Note: the PDK is modified. The flow below ran on IHP SG13G2 with a modified .lib file, in which the cells' delays, pin capacitances and power were randomly rescaled. The results are therefore not those of the original IHP SG13G2. The other PDK files (.lef, .gds, wire RC) are unchanged.

--- src/rtl/mux_pkg.sv ---
// Shared constants for the registered N-way channel multiplexer.
package mux_pkg;
  localparam int WIDTH_DEF    = 4;
  localparam int CHANNELS_DEF = 4;

  localparam logic MODE_FIXED = 1'b0;
  localparam logic MODE_RR    = 1'b1;
endpackage

--- src/rtl/mux_n_reg_rr_pick.sv ---
// Round-robin picker: first requester strictly after ptr, wrapping modulo CHANNELS.
// Purely combinational, no state and no backpressure.
module rr_pick #(
  parameter int CHANNELS = 4,
  parameter int SELW     = $clog2(CHANNELS)
) (
  input  logic [CHANNELS-1:0] req,
  input  logic [SELW-1:0]     ptr,
  output logic [SELW-1:0]     gnt_idx,
  output logic                gnt_any
);

  int cand;

  // Scan from farthest to nearest so the nearest requester after ptr wins.
  always_comb begin
    gnt_idx = '0;
    gnt_any = 1'b0;
    cand    = 0;
    for (int k = CHANNELS; k >= 1; k--) begin
      cand = (int'(ptr) + k) % CHANNELS;
      if (req[SELW'(cand)]) begin
        gnt_idx = SELW'(cand);
        gnt_any = 1'b1;
      end
    end
  end

endmodule

--- src/rtl/mux_n_reg.sv ---
// Selects one of CHANNELS valid/ready inputs (fixed or round-robin) into a one-word output register.
// Latency 1 cycle; in_ready drops to 0 while a held word is stalled by out_ready = 0.
module mux_n_reg
  import mux_pkg::*;
#(
  parameter int WIDTH    = WIDTH_DEF,
  parameter int CHANNELS = CHANNELS_DEF,
  parameter int SELW     = $clog2(CHANNELS)
) (
  input  logic                      clk,
  input  logic                      rst,
  input  logic [CHANNELS*WIDTH-1:0] in_data,
  input  logic [CHANNELS-1:0]       in_valid,
  output logic [CHANNELS-1:0]       in_ready,
  input  logic                      mode,
  input  logic [SELW-1:0]           sel,
  output logic [WIDTH-1:0]          out_data,
  output logic [SELW-1:0]           out_chan,
  output logic                      out_valid,
  input  logic                      out_ready
);

  localparam int NSEL = 1 << SELW;

  logic [SELW-1:0] ptr;
  logic [SELW-1:0] rr_idx;
  logic            rr_any;
  logic [SELW-1:0] grant;
  logic            grant_any;
  logic            load_en;
  logic            in_xfer;
  logic [NSEL-1:0] valid_ext;

  rr_pick #(
    .CHANNELS (CHANNELS),
    .SELW     (SELW)
  ) u_rr_pick (
    .req     (in_valid),
    .ptr     (ptr),
    .gnt_idx (rr_idx),
    .gnt_any (rr_any)
  );

  // Zero-extended valids make a select beyond the last channel read as "not valid".
  assign valid_ext = NSEL'(in_valid);

  always_comb begin
    grant     = '0;
    grant_any = 1'b0;
    if (mode == MODE_RR) begin
      grant     = rr_idx;
      grant_any = rr_any;
    end else begin
      grant     = sel;
      grant_any = valid_ext[sel];
    end
  end

  assign load_en  = !out_valid || out_ready;
  assign in_xfer  = load_en && grant_any && !rst;
  assign in_ready = in_xfer ? (CHANNELS'(1) << grant) : '0;

  always_ff @(posedge clk) begin
    if (rst) begin
      out_valid <= 1'b0;
      out_data  <= '0;
      out_chan  <= '0;
      ptr       <= SELW'(CHANNELS - 1);
    end else if (in_xfer) begin
      out_data  <= in_data[int'(grant)*WIDTH +: WIDTH];
      out_chan  <= grant;
      out_valid <= 1'b1;
      if (mode == MODE_RR) begin
        ptr <= grant;
      end
    end else if (out_valid && out_ready) begin
      out_valid <= 1'b0;
    end
  end

endmodule

--- config.mk ---
export PLATFORM = ihp-sg13g2
export DESIGN_NAME = mux_n_reg
export DESIGN_NICKNAME = d
export VERILOG_FILES = /design/src/rtl/mux_pkg.sv /design/src/rtl/mux_n_reg_rr_pick.sv /design/src/rtl/mux_n_reg.sv
export SDC_FILE = /design/constraint.sdc
export NUM_CORES = 1
export LEC_CHECK = 0
export ABC_AREA = 1
export BUFFER_PORTS_ARGS = -buffer_cell sg13g2_buf_2
export CAP_MARGIN = 10
export CORE_AREA = 18 18 81 84
export DETAILED_ROUTE_END_ITERATION = 7
export DIE_AREA = 0 0 99 102
export LIB_FILES = /design/modified/sg13g2_stdcell_typ_1p20V_25C.lib
export PLACE_DENSITY = 0.66
export SLEW_MARGIN = 10
export SYNTH_ARGS = -nofsm -noshare
export SYNTH_HDL_FRONTEND = slang
export SYNTH_SLANG_ARGS = --single-unit
export TNS_END_PERCENT = 1
--- constraint.sdc ---
create_clock -name clk -period 1.3 [get_ports clk]
set_input_delay 0.13 -clock clk [delete_from_list [all_inputs] [get_ports clk]]
set_output_delay 0.13 -clock clk [all_outputs]
set_load 0.02 [all_outputs]
--- ihp-sg13g2_excerpts/config.mk ---
# From ihp-sg13g2/config.mk (excerpt)
# A value set with ?= is a default, which the design's own settings replace.
export DONT_USE_CELLS += \
sg13g2_lgcp_1 \
sg13g2_sighold \
sg13g2_slgcp_1 \
sg13g2_dfrbp_2
export IO_PLACER_V ?= Metal2
export IO_PLACER_H ?= Metal3
export CORE_MARGIN ?= 17.5
export PLACE_DENSITY ?= 0.65
export MIN_ROUTING_LAYER    ?= Metal2
export MAX_ROUTING_LAYER    ?= Metal5
--- ihp-sg13g2_excerpts/tech.lef ---
# From ihp-sg13g2/lef/sg13g2_tech.lef (excerpt)
LAYER Metal2
  TYPE ROUTING ;
  DIRECTION VERTICAL ;
  PITCH 0.48 ;
  WIDTH 0.20 ;
END Metal2
LAYER Metal3
  TYPE ROUTING ;
  DIRECTION HORIZONTAL ;
  PITCH 0.42 ;
  WIDTH 0.20 ;
END Metal3
LAYER Metal4
  TYPE ROUTING ;
  DIRECTION VERTICAL ;
  PITCH 0.48 ;
  WIDTH 0.20 ;
END Metal4
LAYER Metal5
  TYPE ROUTING ;
  DIRECTION HORIZONTAL ;
  PITCH 0.42 ;
  WIDTH 0.20 ;
END Metal5
# From ihp-sg13g2/lef/sg13g2_stdcell.lef (excerpt)
SITE CoreSite
  CLASS CORE ;
  SIZE 0.48 BY 3.78 ;
END CoreSite
--- ihp-sg13g2_excerpts/setRC.tcl ---
# From ihp-sg13g2/setRC.tcl (excerpt)
# kohm/um and pF/um, for estimates until the routed wires are extracted.
set_layer_rc -layer Metal2 -resistance 2.53519E-03 -capacitance 1.69121E-04
set_layer_rc -layer Metal3 -resistance 1.54329E-03 -capacitance 1.82832E-04
set_layer_rc -layer Metal4 -resistance 6.31424E-04 -capacitance 1.66454E-04
set_layer_rc -layer Metal5 -resistance 6.84051E-04 -capacitance 8.57431E-05
set_wire_rc -signal -resistance 2.07259E-03 -capacitance 1.73072E-04
set_wire_rc -clock -resistance 2.48603E-03 -capacitance 1.44812E-04
--- ihp-sg13g2_excerpts/modified/cells.lib ---
/* Modified .lib (not the original IHP SG13G2 values) */
/* An excerpt, not the whole library; the values are the modified ones that the flow read. It holds,
   for a selection of cell families, the type with the most total area after synthesis of run 1. It
   also covers part of the worst setup path after synthesis of run 1. Delay tables are given for
   some arcs of that path, cut to the rows and columns near its slews and loads. Where several
   tables fit an arc's edges, the slowest sets its delay; tables that set no delay on this path are
   left out. The other tables are samples, cut to their first index points. Other cells, attributes
   and tables are omitted. */
/* /design/modified/sg13g2_stdcell_typ_1p20V_25C.lib (modified) */
library (sg13g2_stdcell_typ_1p20V_25C) {
  delay_model : table_lookup;
  capacitive_load_unit (1,pf);
  leakage_power_unit : "1pW";
  time_unit : "1ns";
  voltage_unit : "1V";
  input_threshold_pct_fall : 50;
  input_threshold_pct_rise : 50;
  nom_voltage : 1.2;
  output_threshold_pct_fall : 50;
  output_threshold_pct_rise : 50;
  slew_lower_threshold_pct_fall : 20;
  slew_lower_threshold_pct_rise : 20;
  slew_upper_threshold_pct_fall : 80;
  slew_upper_threshold_pct_rise : 80;
  power_lut_template (POWER_7x7ds1) {
    variable_1 : input_transition_time;
    variable_2 : total_output_net_capacitance;
  }
  lu_table_template (TIMING_DELAY_7x7ds1) {
    variable_1 : input_net_transition;
    variable_2 : total_output_net_capacitance;
  }
  power_lut_template (passive_POWER_7x1ds1) {
    variable_1 : input_transition_time;
  }
  cell (sg13g2_a21oi_1) {
    area : 9.072;
    cell_leakage_power : 191.177;
    pin (Y) {
      direction : "output";
      function : "!((A1*A2)+B1)";
    }
    pin (A1) {
      direction : "input";
      capacitance : 0.00331531;
    }
    pin (A2) {
      direction : "input";
      capacitance : 0.00335444;
    }
    pin (B1) {
      direction : "input";
      capacitance : 0.00316612;
    }
  }
  cell (sg13g2_a21oi_2) {
    area : 14.5152;
    pin (Y) {
      direction : "output";
      function : "!((A1*A2)+B1)";
      timing () {
        related_pin : "B1";
        timing_sense : negative_unate;
        timing_type : combinational;
        when : "(A1 * !A2)";
        cell_rise (TIMING_DELAY_7x7ds1) {
          index_1 ("0.0186, 0.0966, 0.174");
          index_2 ("0.001, 0.0468, 0.078");
          values ( \
            "0.0321594, 0.141758, 0.214186", \
            "0.0528434, 0.169947, 0.242561", \
            "0.0649351, 0.197068, 0.270526" \
          );
        }
      }
    }
    pin (A1) {
      direction : "input";
      capacitance : 0.00639434;
    }
    pin (A2) {
      direction : "input";
      capacitance : 0.00668831;
    }
    pin (B1) {
      direction : "input";
      capacitance : 0.00620412;
    }
  }
  cell (sg13g2_buf_8) {
    area : 23.5872;
    cell_leakage_power : 1316.11;
    pin (X) {
      direction : "output";
      function : "A";
      timing () {
        related_pin : "A";
        timing_sense : positive_unate;
        timing_type : combinational;
        cell_rise (TIMING_DELAY_7x7ds1) {
          index_1 ("0.0186, 0.0966");
          index_2 ("0.001, 0.1872");
          values ( \
            "0.0435789, 0.100395", \
            "0.0730692, 0.130802" \
          );
        }
      }
    }
    pin (A) {
      direction : "input";
      capacitance : 0.00839446;
    }
  }
  cell (sg13g2_dfrbpq_1) {
    area : 48.9888;
    cell_leakage_power : 638.145;
    pin (Q) {
      direction : "output";
      function : "IQ";
      timing () {
        related_pin : "CLK";
        timing_sense : non_unate;
        timing_type : rising_edge;
        cell_rise (TIMING_DELAY_7x7ds1) {
          index_1 ("0.0186, 0.0966");
          index_2 ("0.001, 0.0234");
          values ( \
            "0.0984766, 0.13958", \
            "0.122146, 0.163612" \
          );
        }
      }
    }
    pin (CLK) {
      direction : "input";
      capacitance : 0.00235423;
      internal_power () {
        rise_power (passive_POWER_7x1ds1) {
          index_1 ("0.0186, 0.0966");
          values ( \
            "0.0119305, 0.0115133" \
          );
        }
      }
    }
    pin (D) {
      direction : "input";
      capacitance : 0.00120668;
    }
    pin (RESET_B) {
      direction : "input";
      capacitance : 0.00432366;
    }
    ff (IQ,IQN) {
      clear : "RESET_B'";
      clocked_on : "CLK";
      next_state : "D";
    }
  }
  cell (sg13g2_inv_1) {
    area : 5.4432;
    cell_leakage_power : 83.1642;
    pin (Y) {
      direction : "output";
      function : "!(A)";
    }
    pin (A) {
      direction : "input";
      capacitance : 0.0031542;
    }
  }
  cell (sg13g2_inv_4) {
    area : 10.8864;
    pin (Y) {
      direction : "output";
      function : "!(A)";
      timing () {
        related_pin : "A";
        timing_sense : negative_unate;
        timing_type : combinational;
        cell_fall (TIMING_DELAY_7x7ds1) {
          index_1 ("0.0966, 0.174");
          index_2 ("0.001, 0.0936");
          values ( \
            "0.0351783, 0.129445", \
            "0.0439273, 0.16679" \
          );
        }
      }
    }
    pin (A) {
      direction : "input";
      capacitance : 0.0123432;
    }
  }
  cell (sg13g2_mux2_1) {
    area : 18.144;
    cell_leakage_power : 507.458;
    pin (X) {
      direction : "output";
      function : "(!S*A0)+(S*A1)";
      timing () {
        related_pin : "A0";
        timing_sense : positive_unate;
        timing_type : combinational;
        cell_rise (TIMING_DELAY_7x7ds1) {
          index_1 ("0.0186, 0.0966, 0.174");
          index_2 ("0.001, 0.0234");
          values ( \
            "0.0902045, 0.170837", \
            "0.130753, 0.211765", \
            "0.158346, 0.240378" \
          );
        }
      }
    }
    pin (A0) {
      direction : "input";
      capacitance : 0.00266933;
    }
    pin (A1) {
      direction : "input";
      capacitance : 0.00276923;
    }
    pin (S) {
      direction : "input";
      capacitance : 0.0048483;
    }
  }
  cell (sg13g2_nand2_1) {
    area : 7.2576;
    cell_leakage_power : 136.493;
    pin (Y) {
      direction : "output";
      function : "!(A*B)";
      internal_power () {
        related_pin : "B";
        rise_power (POWER_7x7ds1) {
          index_1 ("0.0186, 0.0966, 0.174");
          index_2 ("0.001, 0.0234");
          values ( \
            "0.00255114, 0.0027441", \
            "0.00235163, 0.00256606", \
            "0.00250378, 0.00248541" \
          );
        }
      }
    }
    pin (A) {
      direction : "input";
      capacitance : 0.00346312;
    }
    pin (B) {
      direction : "input";
      capacitance : 0.00357374;
    }
  }
  cell (sg13g2_nand3_1) {
    area : 9.072;
    pin (Y) {
      direction : "output";
      function : "!(A*B*C)";
      timing () {
        related_pin : "A";
        timing_sense : negative_unate;
        timing_type : combinational;
        cell_fall (TIMING_DELAY_7x7ds1) {
          index_1 ("0.0186, 0.0966");
          index_2 ("0.001, 0.0234, 0.039");
          values ( \
            "0.0364616, 0.149602, 0.226844", \
            "0.0576191, 0.180177, 0.257859" \
          );
        }
      }
    }
    pin (A) {
      direction : "input";
      capacitance : 0.00345572;
    }
    pin (B) {
      direction : "input";
      capacitance : 0.00361139;
    }
    pin (C) {
      direction : "input";
      capacitance : 0.003575;
    }
  }
  cell (sg13g2_nor2_1) {
    area : 7.2576;
    cell_leakage_power : 126.044;
    pin (Y) {
      direction : "output";
      function : "!(A+B)";
    }
    pin (A) {
      direction : "input";
      capacitance : 0.00276702;
    }
    pin (B) {
      direction : "input";
      capacitance : 0.00265634;
    }
  }
  cell (sg13g2_nor3_1) {
    area : 9.072;
    pin (Y) {
      direction : "output";
      function : "!(A+B+C)";
      timing () {
        related_pin : "B";
        timing_sense : negative_unate;
        timing_type : combinational;
        cell_rise (TIMING_DELAY_7x7ds1) {
          index_1 ("0.0186, 0.0966");
          index_2 ("0.001, 0.0234");
          values ( \
            "0.0627693, 0.237745", \
            "0.084905, 0.263027" \
          );
        }
      }
    }
    pin (A) {
      direction : "input";
      capacitance : 0.00273999;
    }
    pin (B) {
      direction : "input";
      capacitance : 0.00275026;
    }
    pin (C) {
      direction : "input";
      capacitance : 0.00263787;
    }
  }
  cell (sg13g2_o21ai_1) {
    area : 9.072;
    cell_leakage_power : 288.739;
    pin (Y) {
      direction : "output";
      function : "!((A1+A2)*B1)";
      timing () {
        related_pin : "B1";
        timing_sense : negative_unate;
        timing_type : combinational;
        when : "(!A1 * A2)";
        cell_rise (TIMING_DELAY_7x7ds1) {
          index_1 ("0.0186, 0.0966");
          index_2 ("0.001, 0.0234");
          values ( \
            "0.016251, 0.0643951", \
            "0.030995, 0.0912987" \
          );
        }
      }
      internal_power () {
        related_pin : "B1";
        rise_power (POWER_7x7ds1) {
          index_1 ("0.0186, 0.0966");
          index_2 ("0.001, 0.0234");
          values ( \
            "0.00205411, 0.00267701", \
            "0.00186809, 0.00239073" \
          );
        }
      }
    }
    pin (A1) {
      direction : "input";
      capacitance : 0.00323669;
    }
    pin (A2) {
      direction : "input";
      capacitance : 0.00320698;
    }
    pin (B1) {
      direction : "input";
      capacitance : 0.00308124;
    }
  }
  cell (sg13g2_tiehi) {
    area : 7.2576;
    cell_leakage_power : 86.5185;
    pin (L_HI) {
      direction : "output";
      function : "1";
    }
  }
}
# results with the modified .lib
; After elaboration in Yosys (flattened, before gate mapping)
; Index checks and enable logic that the tools add are counted.
[totals]
regBits = 9
input_bits = 26
out_inout_bits = 11
elab_cells = 50
[op_classes]
n_addsub = 4
n_lt_le_gt_ge = 5
shift = 2
n_mux = 27
reduce_logical = 8
[ops]
columns = cell, n
row1 = $lt 2x4->1 const B, 4
row2 = $mux 1, 16
row3 = $shiftx 16x5->4, 1
row4 = $bmux 1 s2, 5
row5 = $mux 2, 5
row6 = $add 2x1->2 const B, 2
row7 = $add 2x2->2 const B, 2
row8 = $mux 4, 1
row9 = $shl 1x2->4 const A, 1
row10 = $logic_and 1x1->1, 3
row11 = $lt 2x3->1 const B, 1
row12 = $logic_not 1->1, 2
row13 = $reduce_and 2->1, 1
row14 = $reduce_bool 2->1, 1
row15 = $logic_or 1x1->1, 1

; Depth between registers and ports, before layout
; Gate-level depths: netlist of run 1.
[depth]
ltp_word = 12
mapped_depth = 15
mapped_depth_nobuf = 14

; By module
; From an unflattened synthesis of run 1, not the netlist that was laid out.
[hier_totals]
hier_cells = 134
area_unflattened_um2 = 1573.1
[modules_own_cells]
columns = mod, n_inst, cells_each, area_each_um2, seq_area_each_um2
row1 = mux_n_reg, 1, 97, 1237.4, 440.9
row2 = rr_pick, 1, 37, 335.7, 0.0

; Worst setup path after synthesis of run 1
; No wires, ideal clock.
[synth_timing]
path_type = register -> output
startpoint = reg ptr[0]
endpoint = out in_ready[0]
arrival_time_ns = 0.863
t_required_ns = 1.170
setup_slack_ns = 0.307
stages_incl_launch_ff = 10
path_buffers = 1
cell_sequence = dfrbpq_1 -> buf_8 -> nand2_1 -> o21ai_1 -> nor2_1 -> nand3_1 -> nand3_1 -> a21oi_2 -> inv_4 -> nor3_1
[synth_between]
elab_chain_cells = 12
word_cells_on_any_way = 30
cone_classes = add/sub (4) / shift (1) / mux (23) / reduce/logical (2)
[synth_lines]
columns = element, line
row1 = from (decl), mux_n_reg.sv:25  ; logic [SELW-1:0] ptr;
row2 = from (signal assigned), mux_n_reg.sv:68  ; ptr <= SELW'(CHANNELS - 1);
row3 = from (signal assigned), mux_n_reg.sv:74  ; ptr <= grant;
row4 = $add 2x1->2, mux_n_reg_rr_pick.sv:21  ; cand = (int'(ptr) + k) % CHANNELS;
row5 = $bmux 1 s2, mux_n_reg_rr_pick.sv:22  ; if (req[SELW'(cand)]) begin
row6 = $mux 1 (implied by the code) (2 in a row), mux_n_reg_rr_pick.sv:22
row7 = $mux 1 (4 in a row), mux_n_reg_rr_pick.sv:22
row8 = $mux 1, mux_n_reg.sv:50  ; if (mode == MODE_RR) begin
row9 = $logic_and 1x1->1 (2 in a row), mux_n_reg.sv:60  ; assign in_xfer = load_en && grant_any && !rst;
row10 = $mux 4 (*), mux_n_reg.sv:61  ; assign in_ready = in_xfer ? (CHANNELS'(1) << grant) : '0;
row11 = to (decl), mux_n_reg.sv:14  ; output logic [CHANNELS-1:0] in_ready,
; Every way passes the cells marked *; elsewhere a longest branch is shown, timed or not. The select of a mux whose other input is x is not followed.

; Final worst setup path of run 1
[layout_timing]
startpoint = reg ptr[0]
endpoint = reg out_data[1]
[layout_between]
elab_chain_cells = 11
word_cells_on_any_way = 29
cone_classes = add/sub (4) / shift (1) / mux (22) / reduce/logical (2)
[layout_lines]
columns = element, line
row1 = "parallel branches: the longest is 11 deep, another holds $add 2x1->2", n/a
row2 = to (signal assigned), mux_n_reg.sv:70  ; out_data <= in_data[int'(grant)*WIDTH +: WIDTH];
row3 = to (decl), mux_n_reg.sv:17  ; output logic [WIDTH-1:0] out_data,
; Parallel ways; which one is timed is not known. The select of a mux whose other input is x is not followed.
; A chain may end at the register's enable or synchronous reset.

; The excerpt's cells in the synthesized netlist of run 1
[synth_cells_by_type]
columns = lib_cell, n, area_um2
row1 = dfrbpq_1, 9, 440.9
row2 = o21ai_1, 17, 154.2
row3 = nand2_1, 19, 137.9
row4 = nor2_1, 15, 108.9
row5 = inv_1, 19, 103.4
row6 = nand3_1, 10, 90.7
row7 = a21oi_1, 9, 81.6
row8 = a21oi_2, 4, 58.1
row9 = buf_8, 2, 47.2
row10 = nor3_1, 3, 27.2
row11 = mux2_1, 1, 18.1
row12 = inv_4, 1, 10.9
row13 = tiehi, 1, 7.3
row14 = types not in the excerpt (8), 25, 299.4
row15 = total, 135, 1585.8

; Worst setup path after synthesis of run 1, arc by arc
; No wires, ideal clock.
[synth_launch]
path_type = register -> output
launch_clock_arrival_ns = 0.0000
[synth_arcs]
columns = lib_cell, pins, edge_in_out, in_slew_ns, fanout, load_cap_pF, cell_delay_ns, t_out_ns
row1 = dfrbpq_1, CLK -> Q, rise -> rise, 0.0000, 4, 0.0213, 0.1300, 0.1300
row2 = buf_8, A -> X, rise -> rise, 0.0600, 10, 0.0379, 0.0706, 0.2006
row3 = nand2_1, A -> Y, rise -> fall, 0.0265, 1, 0.0030, 0.0340, 0.2346
row4 = o21ai_1, B1 -> Y, fall -> rise, 0.0259, 2, 0.0059, 0.0284, 0.2631
row5 = nor2_1, A -> Y, rise -> fall, 0.0589, 3, 0.0093, 0.0543, 0.3174
row6 = nand3_1, C -> Y, fall -> rise, 0.0409, 1, 0.0035, 0.0396, 0.3570
row7 = nand3_1, A -> Y, rise -> fall, 0.0318, 2, 0.0086, 0.0792, 0.4362
row8 = a21oi_2, B1 -> Y, fall -> rise, 0.0804, 7, 0.0331, 0.1295, 0.5657
row9 = inv_4, A -> Y, rise -> fall, 0.1321, 8, 0.0317, 0.0748, 0.6405
row10 = nor3_1, B -> Y, fall -> rise, 0.0538, 1, 0.0200, 0.2224, 0.8629
[synth_path_end]
arrival_time_ns = 0.8629
t_required_ns = 1.1700
setup_slack_ns = 0.3071

# results with the modified .lib
==> qor.txt, run 1 <==
Status: completed
Synth warn: 1
Drt pass-1 iters: 4
Post-Syn Area: 1586 um^2
Root Buffer Master: buf_2
PwrDens: 435.7 nW/um^2
Complex-gate fraction of the synthesized area: 0.1854
DR WL/cell: 18.53 um
First-pass GRT wire length: 5594 um
Remaining Overflow, GRT: 0
Max VDD drop: 0.003285 V
Post-synthesis sequential area ratio: 0.2780
Required time worst endpoint: 1350 ps
Worst-Margin Slew: 140.5 ps
CTS sink cnt: 9
Die area: 10100 um^2
Fmax: 874.1 MHz
Hold Crit Class: in -> reg
TritonCTS clock tree: done
Main combinational cell family by area after synthesis: simple AND/OR/NAND/NOR gates
Syn-to-layout area delta: 27.00%
Synth area leaders: dfrbpq_1 (28%), o21ai_1 (9.7%), nand2_1 (8.7%), nor2_1 (6.9%), nor2_2 (6.9%)
Clock Skews: 4.005 ps
Gate Count Post-Synth: 135
Vias: 940
Initial antenna violation count: 0
Cell taking the most area after synthesis: dfrbpq_1
Synthesized area per cell: 11.75 um^2
Cell leakage power: 202.3 nW
Crit-path max FO: 8
Iteration-0 DRC Markers: 75
Crit-path cells: buf_4, nand2_1, o21ai_1, o21ai_1, o21ai_1, nor2_2, nor2_1, nor2_1, o21ai_1, buf_2, buf_1, buf_1, nand3_1, nand3_1, nor2b_2, nor2b_2
Vias in the first global route: 944
#FFs+latches synth: 9
Hold bufs inserted after CTS: 0
Maxcap violations: 0
RSZ-0062 raised after global routing: false
Max-fanout violation count: 0
Xor/xnor cell area share of the yosys netlist: 0
Routing usage on Metal3: 0.06912
Vias/cell: 5.000
Commonest non-fill, non-tap cell in the layout: buf_2
WHS: 135.8 ps
Critical path class: reg -> reg
Number of H-tree levels: 1
Flop pwr share: 0.504
CP Capture Type: register
Inst Count DP: 179
Post-synth cell types: 21
Core Area: 4010 um^2
Power Internal: 0.6436 mW
Clock Pin Slew Worst Setup and Hold Paths: 40 ps
CTS buffer count: 3
Simple-gate share of the synthesized area: 0.4050
Nets: 215
TNS Setup: 0 ps
Final Critical Period: 1144 ps
Area share of the largest cell type after synthesis: 0.2780
Clock group share of total power: 0.145
Reg-to-reg slack, setup: 160 ps
GR Layer Usage Metal2: 0.1359
Most frequent cells in the layout: buf_2 (41), inv_1 (19), nand2_1 (19)
Top Usage Layer GRT: Metal2
Pin count of the biggest net entering global routing: 9
GR Util Metal4: 0.0009403
Share of cells above drive strength 1: 0.3670
Max incr delay on CP: 140 ps
Switching pwr: 0.2337 mW
Final Max Tran Viols: 0
Gr usage total: 0.04975
Width of the die: 99 um
Startpoint type of the worst setup path: register
DRC viols: 0
Combinational Power Share: 0.351
Tapcells inserted: 0
Setup-failing EPs final: 0
I/O Buffers: 36
Final period utilization: 0.8800
IO Count: 37
Gpl congestion: 0.5585
Slowest CP cell: dfrbpq_2
Mux cell area share after synthesis: 0.01144
Antenna cells: 0
Die height: 102 um
Arr. time, crit path: 1190 ps
Detailed Place HPWL: 2924 um
Clock Path Buffers: 2
Relative slew slack: 0.9439
Fin util: 0.5023
Fillers: 261
Clock Latency Late Sink: 120 ps
Most frequent CP cell: o21ai_1
Std-Cell Rows: 17
Post-route ant nets: 0
Initial Util: 0.3955
Non-filler cells, final: 188
Sw Share: 0.2663
Fin. Hold Viols: 0
Routed WL: 3483 um
[power by group through the flow]
stage                     logic, mW  clock network, mW  registers (mW)
after CTS                     0.297              0.135           0.441
after global placement        0.294                  0           0.446
after global routing          0.341              0.146           0.444
after floorplan               0.215                  0           0.456
after detailed placement      0.296                  0           0.446
final                         0.308              0.128           0.442
[worst paths after layout]
kind                             startpoint     endpoint  depth (start not counted)
worst max register to register       ptr[0]  out_data[1]                         16
worst max-delay path                 ptr[0]  out_data[1]                         16
worst min register to register  out_chan[1]  out_chan[1]                          2
worst min-delay path                    rst  out_chan[1]                          2
[worst max-delay path: cells and delay by family, from the launching register on]
family,cells,cell delay [ps]
buffers and inverters,4,390
and+or+nand+nor,8,350
AOI/OAI and AO/OA,4,200
DFF,1,140
[cells in the mapped netlist (all sizes together)]
library cell  count
a21oi            13
buf               3
dfrbpq            9
inv              21
mux2              1
nand2            20
nand2b            4
nand3            10
nor2             25
nor2b             4
nor3              7
o21ai            17
tiehi             1
[cell families after synthesis]
logic type,count (synthesis)
compound gates,30
buf+inv,24
flops,9
mux,1
other cells,1
simple gates,70
[timing repair]
item / in CTS / in global routing
gates resized for setup: 0 / 2
endpoints found under the setup margin: 0 / 8
setup buffers: 0 / 5
[flip-flops by register name, summed over array words and instances, names as in the netlist]
register / cells
out_chan: 2
out_data: 4
out_valid: 1
ptr: 2
[area by class of cell]
type / count / area [um^2] / share of cell area
multi-input cells: 101 / 954.4 / 0.4739
repair buffers: 44 / 393.7 / 0.1955
clock buffers: 4 / 36.29 / 0.01802
tie cells: 9 / 65.32 / 0.03243
inverters: 21 / 121.6 / 0.06036
flip-flops and latches: 9 / 442.7 / 0.2198
[layer usage]
layer	up-vias	routed length, um
Metal3	19	1350
Metal5	-	0
Metal1	536	-
Metal4	0	76
Metal2	385	2057
[through the flow]
step | instance area, um^2 | total power [mW] | setup WS (ps)
after global routing | 2014 | 0.9300 | 13.35
after global placement | 1932 | 0.7398 | 113.4
final | 2014 | 0.8775 | 156.0
after CTS | 1969 | 0.8735 | 34.13
after detailed placement | 1932 | 0.7424 | 75.04
after floorplan | 1644 | 0.6708 | 307.1
Note: power is estimated with default switching activity, not from simulation.
==> inputs of run 2 (changes only) <==
REMOVE_ABC_BUFFERS = 1   (was not set)
SLEW_MARGIN = 15   (was 10)
# results with the modified .lib
==> qor.txt, run 2 (synthesis results as in run 1) <==
Vias/cell: 5.107 (+2.1%)
Relative slew slack: 0.9445 (about the same)
TNS Setup: 0 ps (unchanged)
Vias: 955 (+1.6%)
Tot Pwr: 0.8888 mW (+1.3%)
Antenna cells: 0 (unchanged)
Commonest non-fill, non-tap cell in the layout: buf_2
Required time worst endpoint: 1340 ps (about the same)
Remaining Overflow, GRT: 0 (unchanged)
Clock Path Buffers: 2 (unchanged)
Cell leakage power: 203.5 nW (+0.57%)
Top sig layer: Metal4
Clock Skews: 4.931 ps (+0.9257 ps)
Clock Pin Slew Worst Setup and Hold Paths: 50 ps (about the same)
Hold Path Depth: 2 (unchanged)
Initial antenna violation count: 0 (unchanged)
Final period utilization: 0.8997 (+0.01968)
RSZ-0062 raised after global routing: false
Post-route ant nets: 0 (unchanged)
Reg2Reg Depth: 16 (unchanged)
Number of H-tree levels: 1 (unchanged)
First-pass GRT wire length: 5875 um (+5.0%)
Core Area: 4010 um^2 (unchanged)
Largest registers: out_data x4, out_chan x2, ptr x2
Max FFs per register: 4 (unchanged)
Status: completed
Maxcap violations: 0 (unchanged)
Most frequent cells in the layout: buf_2 (41), inv_1 (19), nand2_1 (19)
Metal2 WL: 2107 um (+2.4%)
I/O Buffers: 36 (unchanged)
Die height: 102 um (unchanged)
Critical path class: reg -> reg
Clock Latency Late Sink: 120 ps (about the same)
Fin. Hold Viols: 0 (unchanged)
Reg2reg start: ptr[0]
TritonCTS clock tree: done
CP Capture Type: register
Cell Area, Placed: 1956 um^2 (+1.2%)
Gpl congestion: 0.5676 (+1.6%)
Hold bufs inserted after CTS: 0 (unchanged)
Share of cells above drive strength 1: 0.3743 (+0.007310)
Std-Cell Rows: 17 (unchanged)
IO Count: 37 (unchanged)
Die area: 10100 um^2 (unchanged)
Root Buffer Master: buf_2
Tapcells inserted: 0 (unchanged)
Vias in the first global route: 983 (+4.1%)
Initial Util: 0.3955 (unchanged)
Metal4 routed WL: 77 um (+1.3%)
DRC viols: 0 (unchanged)
Most flops, register: out_data
CTS sink cnt: 9 (unchanged)
Fmax: 855.0 MHz (-2.2%)
Iteration-0 DRC Markers: 57 (-24%)
Width of the die: 99 um (unchanged)
Design area: 2034 um^2 (+0.99%)
Gr usage total: 0.05142 (+0.001669)
Final Max Tran Viols: 0 (unchanged)
Drt pass-1 iters: 5 (+1)
Syn-to-layout area delta: 28.26%
Reg-to-reg slack, setup: 130 ps (-30 ps)
Detailed Place HPWL: 2969 um (+1.5%)
Final WS setup: 130.4 ps (-25.58 ps)
Pin count of the biggest net entering global routing: 9 (unchanged)
Routed WL: 3484 um (about the same)
Nets: 214 (-0.47%)
DR WL/cell: 18.63 um (+0.56%)
Hold Crit Class: in -> reg
Final Critical Period: 1170 ps (+25.58 ps)
Hold Path End: out_chan[1]
Setup-failing EPs final: 0 (unchanged)
PwrDens: 437.0 nW/um^2 (+0.29%)
CTS buffer count: 3 (unchanged)
Hold_sp: rst
Reg-to-reg endpoint: out_data[0]
Post-place setup slack: 165.9 ps (+90.86 ps)
Startpoint type of the worst setup path: register
Worst-Margin Slew: 139.2 ps (-1.358 ps)
Crit-path max FO: 8 (unchanged)
WL Metal3: 1299 um (-3.8%)
Arr. time, crit path: 1210 ps (+20 ps)
Max-fanout violation count: 0 (unchanged)
Max VDD drop: 0.003461 V (+5.4%)
==> run 2: cell count changes in the layout (fill, tap and decap cells not counted), sizes merged <==
cell	delta
buf	-1
==> run 2: critical path, cell delays in order, from the launching register on <==
cell      delay, ps
dfrbpq_1        160
buf_2           110
nand2_1          50
o21ai_1          40
o21ai_1          50
o21ai_1          40
nor2_2           50
nor2_1           50
nor2_1           30
o21ai_1         100
buf_1           100
buf_1            80
buf_8            70
nand3_1          50
nand3_1          50
nor2b_2          30
nor2b_2          30
==> run 2: metal layers <==
metal | up-vias | track usage
Metal2 | 401 | 0.1472
Metal4 | 0 | 0
Metal3 | 22 | 0.06689
Metal1 | 532 | -
Metal5 | - | 0
==> run 2: cell type report <==
cell class | instances | area (um^2)
tie | 9 | 65.32
inverter | 21 | 121.6
clock buffer | 4 | 36.29
timing repair buffer | 43 | 411.9
multi-input combinational | 101 | 958.0
fill | 252 | 1976
sequential | 9 | 440.9
==> run 2: where the power goes <==
group          total (mW)  switching [mW]  internal (mW)
clock network       0.127          0.0583         0.0690
logic               0.320           0.167          0.154
registers           0.441          0.0104          0.431
total               0.889           0.235          0.653
==> run 2: worst max path at each step <==
stage | from | endpoint | slack, ps | cells after the start
2_1_floorplan | ptr[0] | in_ready[3] | 130 | 10
3_3_place_gp | ptr[0] | in_ready[0] | 200 | 10
6_report | ptr[0] | out_data[0] | 130 | 16
3_5_place_dp | ptr[0] | out_data[1] | 170 | 15
5_1_grt | ptr[0] | out_data[0] | 3 | 14
4_1_cts | ptr[0] | in_ready[0] | 40 | 10
==> run 2: repair_timing <==
action	CTS	global route
resized for setup	0	1
setup buffers	0	3
endpoints found under the setup margin	0	4
==> run 2: per-stage QoR <==
stage	util	instances	hold slack, ps
global route	0.5072	187	142.9
global placement	0.4878	180	192.8
finish	0.5072	187	145.1
floorplan	-	140	165.4
detailed placement	0.4878	180	193.1
CTS	0.4968	184	138.6
